$ cat src/rtl/serial_adder_pkg.sv
// Shared definitions for the bit-serial adder: state encoding and default width.
package serial_adder_pkg;

    localparam int DEFAULT_WIDTH = 8;

    typedef enum logic [1:0] {
        IDLE = 2'd0,
        ADD  = 2'd1,
        DONE = 2'd2
    } state_t;

    // Bit counter must reach WIDTH, hence one bit beyond $clog2.
    function automatic int cnt_width(input int width);
        return $clog2(width) + 1;
    endfunction

endpackage

$ cat src/rtl/full_adder.sv
// One-bit full adder cell used as the serial adder's bit slice.
module full_adder (
    input  logic a_in,
    input  logic b_in,
    input  logic c_in,
    output logic sum_out,
    output logic carry_out
);

    assign sum_out   = a_in ^ b_in ^ c_in;
    assign carry_out = (a_in & b_in) | (c_in & (a_in ^ b_in));

endmodule

$ cat src/rtl/serial_adder.sv
// Bit-serial adder: one full-adder cell processes LSB-first over WIDTH cycles,
// then publishes {carry_out, sum_out} with a one-cycle done pulse.
//
// state | meaning
// IDLE  | waiting for start_in; operands captured on the accepting edge
// ADD   | one bit per edge, WIDTH edges total
// DONE  | results just updated; returns to IDLE, start_in ignored
module serial_adder
    import serial_adder_pkg::*;
#(
    parameter int WIDTH = DEFAULT_WIDTH
) (
    input  logic             clk,
    input  logic             rst,
    input  logic             start_in,
    input  logic [WIDTH-1:0] a_in,
    input  logic [WIDTH-1:0] b_in,
    input  logic             c_in,
    output logic [WIDTH-1:0] sum_out,
    output logic             carry_out,
    output logic             busy_out,
    output logic             done_out
);

    localparam int CW = cnt_width(WIDTH);
    localparam logic [CW-1:0] LAST_BIT = CW'(WIDTH - 1);

    state_t           r_state, w_state_nxt;
    logic [WIDTH-1:0] r_a, w_a_nxt;
    logic [WIDTH-1:0] r_b, w_b_nxt;
    logic [WIDTH-1:0] r_work, w_work_nxt;
    logic             r_carry, w_carry_nxt;
    logic [CW-1:0]    r_cnt, w_cnt_nxt;
    logic [WIDTH-1:0] r_sum, w_sum_nxt;
    logic             r_cout, w_cout_nxt;
    logic             r_busy, w_busy_nxt;
    logic             r_done, w_done_nxt;

    logic             w_fa_sum;
    logic             w_fa_cout;
    logic [WIDTH-1:0] w_work_shift;

    full_adder u_full_adder (
        .a_in      (r_a[0]),
        .b_in      (r_b[0]),
        .c_in      (r_carry),
        .sum_out   (w_fa_sum),
        .carry_out (w_fa_cout)
    );

    // Sum bits enter at the MSB so the LSB-first result ends up aligned.
    assign w_work_shift = {w_fa_sum, r_work[WIDTH-1:1]};

    always_comb begin
        w_state_nxt = r_state;
        w_a_nxt     = r_a;
        w_b_nxt     = r_b;
        w_work_nxt  = r_work;
        w_carry_nxt = r_carry;
        w_cnt_nxt   = r_cnt;
        w_sum_nxt   = r_sum;
        w_cout_nxt  = r_cout;
        w_busy_nxt  = 1'b0;
        w_done_nxt  = 1'b0;

        case (r_state)
            IDLE: begin
                if (start_in) begin
                    w_a_nxt     = a_in;
                    w_b_nxt     = b_in;
                    w_carry_nxt = c_in;
                    w_work_nxt  = '0;
                    w_cnt_nxt   = '0;
                    w_busy_nxt  = 1'b1;
                    w_state_nxt = ADD;
                end
            end
            ADD: begin
                w_a_nxt     = r_a >> 1;
                w_b_nxt     = r_b >> 1;
                w_work_nxt  = w_work_shift;
                w_carry_nxt = w_fa_cout;
                w_cnt_nxt   = r_cnt + CW'(1);
                if (r_cnt == LAST_BIT) begin
                    w_sum_nxt   = w_work_shift;
                    w_cout_nxt  = w_fa_cout;
                    w_done_nxt  = 1'b1;
                    w_state_nxt = DONE;
                end else begin
                    w_busy_nxt  = 1'b1;
                end
            end
            DONE: begin
                w_state_nxt = IDLE;
            end
            default: begin
                w_state_nxt = IDLE;
            end
        endcase
    end

    always_ff @(posedge clk) begin
        if (rst) begin
            r_state <= IDLE;
            r_a     <= '0;
            r_b     <= '0;
            r_work  <= '0;
            r_carry <= 1'b0;
            r_cnt   <= '0;
            r_sum   <= '0;
            r_cout  <= 1'b0;
            r_busy  <= 1'b0;
            r_done  <= 1'b0;
        end else begin
            r_state <= w_state_nxt;
            r_a     <= w_a_nxt;
            r_b     <= w_b_nxt;
            r_work  <= w_work_nxt;
            r_carry <= w_carry_nxt;
            r_cnt   <= w_cnt_nxt;
            r_sum   <= w_sum_nxt;
            r_cout  <= w_cout_nxt;
            r_busy  <= w_busy_nxt;
            r_done  <= w_done_nxt;
        end
    end

    assign sum_out   = r_sum;
    assign carry_out = r_cout;
    assign busy_out  = r_busy;
    assign done_out  = r_done;

endmodule
$ cat config.mk
export PLATFORM = asap7
export DESIGN_NAME = serial_adder
export DESIGN_NICKNAME = d
export VERILOG_FILES = /design/src/rtl/serial_adder_pkg.sv /design/src/rtl/full_adder.sv /design/src/rtl/serial_adder.sv
export SDC_FILE = /design/constraint.sdc
export NUM_CORES = 1
export LEC_CHECK = 0
export BUFFER_PORTS_ARGS = -buffer_cell BUFx2_ASAP7_75t_R
export CELL_PAD_IN_SITES_DETAIL_PLACEMENT = 0
export CELL_PAD_IN_SITES_GLOBAL_PLACEMENT = 1
export CORE_MARGIN = 1.2
export CORE_UTILIZATION = 41
export CORNER = BC
export CTS_CLUSTER_SIZE = 28
export DETAILED_ROUTE_END_ITERATION = 6
export PLACE_DENSITY = 0.78
export SYNTH_ARGS = -nofsm -noshare
export SYNTH_HDL_FRONTEND = slang
export SYNTH_HIERARCHICAL = 1
export SYNTH_MINIMUM_KEEP_SIZE = 0
export SYNTH_SLANG_ARGS = --single-unit
$ cat constraint.sdc
# times in ps, capacitances in fF
create_clock -name clk -period 175 [get_ports clk]
set_clock_uncertainty 10 [all_clocks]
set_input_delay 8.75 -clock clk [delete_from_list [all_inputs] [get_ports clk]]
set_output_delay 8.75 -clock clk [all_outputs]
set_load 2 [all_outputs]
==> impl_metrics.env, run 1 <==
export IMPL_drt_iter0_drc=26
export IMPL_setup_viol=0
export IMPL_dp_hpwl_um=313.1
export IMPL_cts_buffer_depth=2
export IMPL_synth_fp_nets=214
export IMPL_yosysSeqAreaShare=0.4461
export IMPL_synthesis_instances=193
export IMPL_path_class="reg -> reg"
export IMPL_fin_nets=295
export IMPL_maxSlewViolCount=0
export IMPL_wl_per_cell_um=1.435
export IMPL_drive_gt1_frac=0.5018
export IMPL_worst_pin_slew_ps=102.5
export IMPL_finalHoldWorstSlack_ps=1.146
export IMPL_worstHoldPathCells=5
export IMPL_hp_start="b_in[4]"
export IMPL_rsz0062_at_grt="yes"
export IMPL_fmax_mhz=5789
export IMPL_whs_endpoint="r_b[4]"
export IMPL_synth_top_area_frac=0.4461
export IMPL_finalSetupTns_ps=0
export IMPL_ff2ff_setup_slack_ps=2
export IMPL_rr_startpoint="r_cnt[0]"
export IMPL_power_frac_clock=0.264
export IMPL_root_buffer="BUFx2"
export IMPL_synth_most_common_cell="DFFHQNx1"
export IMPL_nFillCells=354
export IMPL_seq_area_um2=11.97
export IMPL_yosysTopAreaCell="DFFHQNx1"
export IMPL_cp_required_ps=197
export IMPL_cts_sinks=41
export IMPL_track_usage=0.05775
export IMPL_place_congestion=0.5340
export IMPL_insertion_delay_ps=40
export IMPL_htree_levels=2
export IMPL_die_x_um=10.48
export IMPL_hp_class="in -> reg"
export IMPL_die_y_um=10.48
export IMPL_overflow=0
export IMPL_yosys_top_cells_count="DFFHQNx1 (41), INVx1 (27), NAND2x1 (23), OA21x2 (18), AOI221x1 (13)"
export IMPL_pin_count=31
export IMPL_ys_top_cells_by_area="DFFHQNx1 (45%), AOI221x1 (9.9%), NAND2x1 (7.5%)"
export IMPL_hold_viol=0
export IMPL_yosys_register_bits=41
export IMPL_endpoint_kind="flop"
export IMPL_combPwrFrac=0.180
export IMPL_reg2regPathDepth=5
export IMPL_cts_buffers=5
export IMPL_ys_warn_count=33
export IMPL_syn_avg_cell_area_um2=0.1388
export IMPL_worstPathMaxFanout=19
export IMPL_swShare=0.2713
export IMPL_start_kind="flop"
export IMPL_fp_row_count=29
export IMPL_multi_input_area_um2=12.28
export IMPL_grt_max_degree=24
export IMPL_grt_pass1_wl_um=835
export IMPL_clkTransAtPathRegs_ps=28
export IMPL_drt_first_pass_iters=3
export IMPL_route_vias_total=1941
export IMPL_coreArea_um2=62.58
export IMPL_antenna_left=0
export IMPL_static_leakage_power_nw=20.64
export IMPL_synth_area_um2=26.80
export IMPL_power_internal_mw=0.4970
export IMPL_p_per_area_mw_per_mm2=19560
export IMPL_cap_viol_max_count=0
export IMPL_cts_tree="done"
export IMPL_post_route_period_util=0.9871
export IMPL_fin_crit_ps=172.7
export IMPL_switching_power_mw=0.1851
export IMPL_viasPerCell=5.829
export IMPL_ir_drop_mv=4.593
export IMPL_worstReg2RegEnd="sum_out[7]"
export IMPL_io_buffers=30
export IMPL_start_util=0.4282
export IMPL_critPathArrivalTime_ps=195
export IMPL_routed_wl_um=478
export IMPL_die_area_um2=109.9
export IMPL_status="complete, no violations"
export IMPL_synthArstFlopShare=0
export IMPL_p_seq_frac=0.556
export IMPL_grt_pass1_vias=1949
export IMPL_synthToLayoutAreaGrowth_pct=30.14
export IMPL_num_antenna_cells=0
export IMPL_drc=0
export IMPL_synthFlopType="DFFHQNx1"
export IMPL_max_slew_margin=0.6796
export IMPL_yosysUniqueCellTypes=23
export IMPL_postCtsSetupBuffers=0
[through the flow]
step           total power [mW]  cell area, um^2  std cells  utilization  setup WS, ps
2_1_floorplan            0.4694            26.81        193            -        -6.133
3_3_place_gp             0.4936            31.08        282       0.4967         6.340
3_5_place_dp             0.4936            31.08        282       0.4967         4.099
4_1_cts                  0.6845            34.85        333       0.5569         4.626
5_1_grt                  0.7042            34.88        333       0.5573       -0.2516
6_report                 0.6820            34.88        333       0.5573         2.255
[routing by layer]
layer  share of wire  vias up  global-route usage  routed length (um)
M7                 0        -                   0                   0
M6                 0        0                   0                   0
M5             0.031        0             0.01781                  15
M4             0.067       17             0.02886                  32
M3              0.47       68              0.1122                 225
M2              0.43     1035              0.1235                 204
M1                 -      821                   -                   -
[area by class of cell]
cell class / instances / share of cell area
multi-input cells: 108 / 0.3520
flip-flops and latches: 41 / 0.3432
repair buffers: 89 / 0.2003
well taps: 58 / 0.04849
inverters: 29 / 0.03804
clock buffers: 7 / 0.01589
clock inverters: 1 / 0.002090
[worst max path at each step]
stage | start | cells after the start | slack (ps) | to
after detailed placement | r_cnt[2] | 5 | 4 | sum_out[7]
after floorplan | r_cnt[1] | 5 | -6 | sum_out[6]
final | r_cnt[0] | 5 | 2 | sum_out[7]
after global placement | r_cnt[2] | 5 | 6 | sum_out[7]
after CTS | r_cnt[0] | 5 | 5 | sum_out[6]
after global routing | r_cnt[0] | 5 | -0.3 | sum_out[1]
[kinds of logic (layout without fill, tap and decap cells)]
family          count (synthesis)  after routing  synth area share
fa+ha+maj                       1              1          0.007617
simple gates                   49             49            0.1643
compound gates                 58             58            0.2862
buf+inv                        44            126           0.09576
flops                          41             41            0.4461
[worst max-delay path, stage by stage, from the launching register on]
cell and delay [ps]:
DFFHQNx1 42, OR3x1 25, OR4x1 31, BUFx6f 21, NAND2x1 10, OA211x2 20
[registers in the layout, summed over array words and instances (netlist names)]
name	cells
r_carry	1
sum_out	8
r_work	7
carry_out	1
r_a	8
busy_out	1
r_state	2
r_cnt	4
done_out	1
r_b	8
[power by group through the flow]
stage / combinational [mW] / sequential, mW / clock [mW]
floorplan: 0.0767 / 0.393 / 0
global placement: 0.101 / 0.393 / 0
detailed placement: 0.101 / 0.393 / 0
CTS: 0.123 / 0.379 / 0.183
global route: 0.129 / 0.381 / 0.194
finish: 0.123 / 0.379 / 0.180
[timing repair]
action,4_1_cts,5_1_grt
resized for setup,0,1
endpoints found under the setup margin,0,7
endpoints found under the hold margin,20,0
hold buffers,43,0
[cell usage in the layout, fill, tap and decap left out, drive strengths merged, types with 2 or more instances in the layout]
cell and n:
BUF 96, DFFHQN 41, INV 30, NAND2 23, OA21 18, AOI221 13, OA211 11, AND2 9
AO32 8, NOR2 5, OR3 4, AND3 4, OAI21 3, AOI21 3, AND4 2
(Power assumes the default switching activity.)
==> run 2: changes to the inputs <==
--- a/config.mk
+++ b/config.mk
@@ -5,6 +5,7 @@
 export SDC_FILE = /design/constraint.sdc
 export NUM_CORES = 1
 export LEC_CHECK = 0
+export ABC_AREA = 1
 export BUFFER_PORTS_ARGS = -buffer_cell BUFx2_ASAP7_75t_R
 export CELL_PAD_IN_SITES_DETAIL_PLACEMENT = 0
 export CELL_PAD_IN_SITES_GLOBAL_PLACEMENT = 1
==> impl_metrics.env, run 2 <==
export IMPL_status="complete, no violations"
export IMPL_grt_pass1_vias=2114
export IMPL_synthToLayoutAreaGrowth_pct=26.40
export IMPL_routed_wl_um=488
export IMPL_fin_crit_ps=170.4
export IMPL_p_per_area_mw_per_mm2=18970
export IMPL_synth_top_area_frac=0.3873
export IMPL_drc=0
export IMPL_yosysUniqueCellTypes=21
export IMPL_drt_iter0_drc=42
export IMPL_clkTransAtPathRegs_ps=29
export IMPL_grt_pass1_wl_um=865
export IMPL_insertion_delay_ps=40
export IMPL_yosysTopAreaCell="DFFHQNx1"
export IMPL_start_util=0.4295
export IMPL_viasPerCell=5.409
export IMPL_coreArea_um2=71.86
export IMPL_post_route_period_util=0.9735
export IMPL_cp_required_ps=198
export IMPL_syn_avg_cell_area_um2=0.1275
export IMPL_hold_viol=0
export IMPL_fin_nets=347
export IMPL_nFillCells=406
export IMPL_die_x_um=11.08
export IMPL_ys_top_cells_by_area="DFFHQNx1 (39%), NOR2x1 (15%), AOI21x1 (5.7%)"
export IMPL_rsz0062_at_grt="no"
export IMPL_static_leakage_power_nw=22.38
export IMPL_overflow=0
export IMPL_cts_buffer_depth=2
export IMPL_fin_ws_ps=4.633
export IMPL_yosys_top_cells_count="NOR2x1 (54), DFFHQNx1 (41), INVx1 (32), AO21x1 (17), OA21x2 (17)"
export IMPL_worst_pin_slew_ps=65.33
export IMPL_synth_area_um2=30.87
export IMPL_final_cell_mix="BUFx2 (85), NOR2x1 (54), DFFHQNx1 (40)"
export IMPL_route_vias_total=2104
export IMPL_synthArstFlopShare=0
export IMPL_max_slew_margin=0.7958
export IMPL_worstPathMaxFanout=15
export IMPL_critPathArrivalTime_ps=193
export IMPL_final_common_cell="BUFx2"
export IMPL_synth_most_common_cell="NOR2x1"
export IMPL_yosysSeqAreaShare=0.3873
export IMPL_dp_hpwl_um=345.6
export IMPL_synthFlopType="DFFHQNx1"
export IMPL_yosys_register_bits=41
export IMPL_htree_levels=2
export IMPL_synthesis_instances=242
export IMPL_endpoint_kind="flop"
export IMPL_die_area_um2=122.7
export IMPL_wl_per_cell_um=1.254
export IMPL_setup_viol=0
export IMPL_io_buffers=30
export IMPL_maxSlewViolCount=0
export IMPL_place_inst=330
export IMPL_start_kind="flop"
export IMPL_fp_row_count=31
export IMPL_finalSetupTns_ps=0
export IMPL_grt_max_degree=26
export IMPL_utilization=0.5429
export IMPL_finalHoldWorstSlack_ps=4.212
export IMPL_ys_warn_count=33
export IMPL_stdcell_count=389
export IMPL_root_buffer="BUFx2"
export IMPL_pin_count=31
export IMPL_fmax_mhz=5870
export IMPL_hp_class="in -> reg"
export IMPL_cts_tree="done"
export IMPL_path_class="reg -> reg"
export IMPL_drt_first_pass_iters=2
export IMPL_place_congestion=0.5084
export IMPL_antenna_left=0
export IMPL_synth_fp_nets=263
export IMPL_drive_gt1_frac=0.3761
export IMPL_cts_sinks=41
export IMPL_cap_viol_max_count=0
export IMPL_cts_buffers=5
export IMPL_num_antenna_cells=0
export IMPL_pre_cts_ws_ps=12.70
export IMPL_die_y_um=11.08
export IMPL_track_usage=0.05338
export IMPL_ir_drop_mv=5.945
-- run 2: cell count changes in the layout (fill, tap and decap cells not counted), sizes merged, moves of 2 or more --
cell,change
AO32,-8
AOI21,+12
AND2,-9
NOR2,+50
INV,+8
AO21,+16
AND4,-2
OA211,-11
NAND3,+8
AOI22,+7
OR3,-4
NAND2,-11
AOI221,-13
OAI21,+8
-- run 2: power by group --
group | total, mW | internal, mW | leakage, nW | switching (mW)
combinational | 0.154 | 0.0745 | 15.1 | 0.0796
sequential | 0.378 | 0.368 | 6.73 | 0.00975
clock | 0.208 | 0.0842 | 0.544 | 0.124
-- run 2: cells by family after synthesis --
logic type / after synthesis / share of synthesized area
AOI/OAI and AO/OA: 69 / 0.2470
adders and majority gates: 1 / 0.006613
buffers and inverters: 50 / 0.1034
DFF: 41 / 0.3873
and+or+nand+nor: 81 / 0.2556
-- run 2: metrics by stage --
step / cell area (um^2) / power (mW)
after floorplan: 30.87 / 0.5023
after global placement: 34.53 / 0.5198
after detailed placement: 34.53 / 0.5201
after CTS: 38.91 / 0.7414
after global routing: 39.02 / 0.7620
final: 39.02 / 0.7403
-- run 2: final timing paths --
kind	start	end	slack [ps]	depth (start not counted)
worst min register to register	sum_out[0]	sum_out[0]	34	3
worst max-delay path	r_state[0]	r_b[1]	5	6
worst max register to register	r_state[0]	r_b[1]	5	6
worst min-delay path	start_in	r_cnt[1]	4	5
-- run 2: what timing repair did --
action	CTS	global route
hold endpoints to repair	20	0
setup endpoints to repair	0	7
setup buffers	0	1
hold buffers	50	0
gates resized for setup	0	1
-- run 2: area by class of cell --
class	instances	area (um^2)	share of cell area
clock buffers	6	0.5978	0.01532
clock inverters	2	0.1458	0.003737
inverters	36	1.691	0.04335
multi-input cells	151	15.72	0.4028
flip-flops and latches	41	11.97	0.3068
well taps	62	1.808	0.04634
repair buffers	91	7.086	0.1816
-- run 2: layer usage --
layer | vias up | share of wire | wire length (um) | GRT usage
M5 | 0 | 0.064 | 31 | 0.02572
M2 | 1087 | 0.41 | 198 | 0.1182
M3 | 57 | 0.48 | 235 | 0.1008
M4 | 25 | 0.045 | 22 | 0.01699
M1 | 935 | - | - | -
M6 | 0 | 0 | 0 | 0
M7 | - | 0 | 0 | 0
-- run 2: worst max-delay path, stage by stage, from the launching register on --
cell,delay [ps]
DFFHQNx1,47
BUFx3,18
AO21x1,16
BUFx3,24
AO21x1,23
NOR2x1,7
BUFx2,13
==> run 3: changes to the inputs <==
--- a/config.mk
+++ b/config.mk
@@ -6,7 +6,7 @@
 export NUM_CORES = 1
 export LEC_CHECK = 0
 export ABC_AREA = 1
-export BUFFER_PORTS_ARGS = -buffer_cell BUFx2_ASAP7_75t_R
+export BUFFER_PORTS_ARGS = -buffer_cell BUFx4_ASAP7_75t_R
 export CELL_PAD_IN_SITES_DETAIL_PLACEMENT = 0
 export CELL_PAD_IN_SITES_GLOBAL_PLACEMENT = 1
 export CORE_MARGIN = 1.2
==> impl_metrics.env, run 3 (synthesized netlist as in run 2, its figures left out) <==
export IMPL_endpoint_kind="flop"
export IMPL_start_kind="flop"
export IMPL_dp_hpwl_um=349.7
export IMPL_grt_pass1_wl_um=811
export IMPL_cts_hold_buffers=23
export IMPL_final_cell_mix="NOR2x1 (54), DFFHQNx1 (41), INVx1 (32)"
export IMPL_cts_buffer_depth=2
export IMPL_path_class="reg -> reg"
export IMPL_track_usage=0.05062
export IMPL_overflow=0
export IMPL_cp_required_ps=196
export IMPL_fp_row_count=31
export IMPL_hp_class="in -> reg"
export IMPL_htree_levels=2
export IMPL_max_slew_margin=0.8089
export IMPL_finalSetupTns_ps=0
export IMPL_utilization=0.5318
export IMPL_fin_crit_ps=161.6
export IMPL_hold_viol=0
export IMPL_wl_per_cell_um=1.317
export IMPL_cts_buffers=5
export IMPL_grt_max_degree=22
export IMPL_grt_pass1_vias=1947
export IMPL_die_area_um2=122.7
export IMPL_coreArea_um2=71.86
export IMPL_clkTransAtPathRegs_ps=29
export IMPL_synthToLayoutAreaGrowth_pct=23.81
export IMPL_die_x_um=11.08
export IMPL_worstPathMaxFanout=14
export IMPL_cap_viol_max_count=0
export IMPL_antenna_left=0
export IMPL_fin_nets=321
export IMPL_die_y_um=11.08
export IMPL_postCtsSetupBuffers=0
export IMPL_setup_viol=0
export IMPL_worst_pin_slew_ps=61.14
export IMPL_root_buffer="BUFx2"
export IMPL_num_antenna_cells=0
export IMPL_drive_gt1_frac=0.3189
export IMPL_critPathArrivalTime_ps=183
export IMPL_maxSlewViolCount=0
export IMPL_pin_count=31
export IMPL_post_route_period_util=0.9234
export IMPL_io_buffers=30
export IMPL_p_per_area_mw_per_mm2=19940
export IMPL_rsz0062_at_grt="no"
export IMPL_cts_tree="done"
export IMPL_ir_drop_mv=4.760
export IMPL_static_leakage_power_nw=22.45
export IMPL_drt_first_pass_iters=3
export IMPL_routed_wl_um=478
export IMPL_start_util=0.4295
export IMPL_post_cts_resized=0
export IMPL_insertion_delay_ps=40
export IMPL_drc=0
export IMPL_final_common_cell="NOR2x1"
export IMPL_cts_sinks=41
export IMPL_viasPerCell=5.504
export IMPL_fmax_mhz=6188
export IMPL_drt_iter0_drc=42
export IMPL_place_congestion=0.5128
export IMPL_route_vias_total=1998
export IMPL_status="complete, no violations"
[run 3: cell count changes in the layout (fill, tap and decap cells not counted), sizes merged]
cell / delta
INV: -2
BUF: -24
[run 3: final timing paths]
| path | start | depth (start not counted) | slack (ps) | to |
|---|---|---|---|---|
| min | start_in | 5 | 2 | r_a[7] |
| max | r_state[1] | 6 | 13 | r_a[1] |
| min reg2reg | sum_out[2] | 3 | 34 | sum_out[2] |
| max reg2reg | r_state[1] | 6 | 13 | r_a[1] |
[run 3: worst max-delay path, cell delays in order (launching register included)]
cell and delay [ps]:
DFFHQNx1 47, BUFx3 20, NAND2x1 17, BUFx6f 21
OA21x2 18, NOR2x1 8, NOR2x1 9
[run 3: layer usage]
metal	GRT usage	part of all wire	wire length (um)	vias to the layer above
M1	-	-	-	883
M2	0.1081	0.43	204	1033
M3	0.09702	0.46	220	58
M4	0.01732	0.052	25	24
M5	0.02572	0.056	27	0
M6	0	0	0	0
M7	0	0	0	-
[run 3: final cells by class]
type                       count  area (um^2)
timing repair buffer          65        6.138
tap                           62        1.808
fill                         385        33.65
inverter                      36        1.691
clock buffer                   8       0.9040
multi-input combinational    151        15.72
sequential                    41        11.96
[run 3: stage by stage]
step                instances  cell area (um^2)  worst slack (ps)  hold WS [ps]  total power, mW
floorplan                 242             30.87             16.55         11.12           0.5023
global placement          332             35.63             17.80         23.64           0.5278
detailed placement        332             35.63             15.70         23.81           0.5280
CTS                       363             38.21             14.54        0.8700           0.7697
global route              363             38.21             9.631        0.9488           0.7838
finish                    363             38.21             13.40         1.942           0.7620
[run 3: power breakdown]
group,switching (mW),internal [mW]
combinational,0.0764,0.0700
clock,0.115,0.123
sequential,0.00969,0.368
total,0.201,0.561
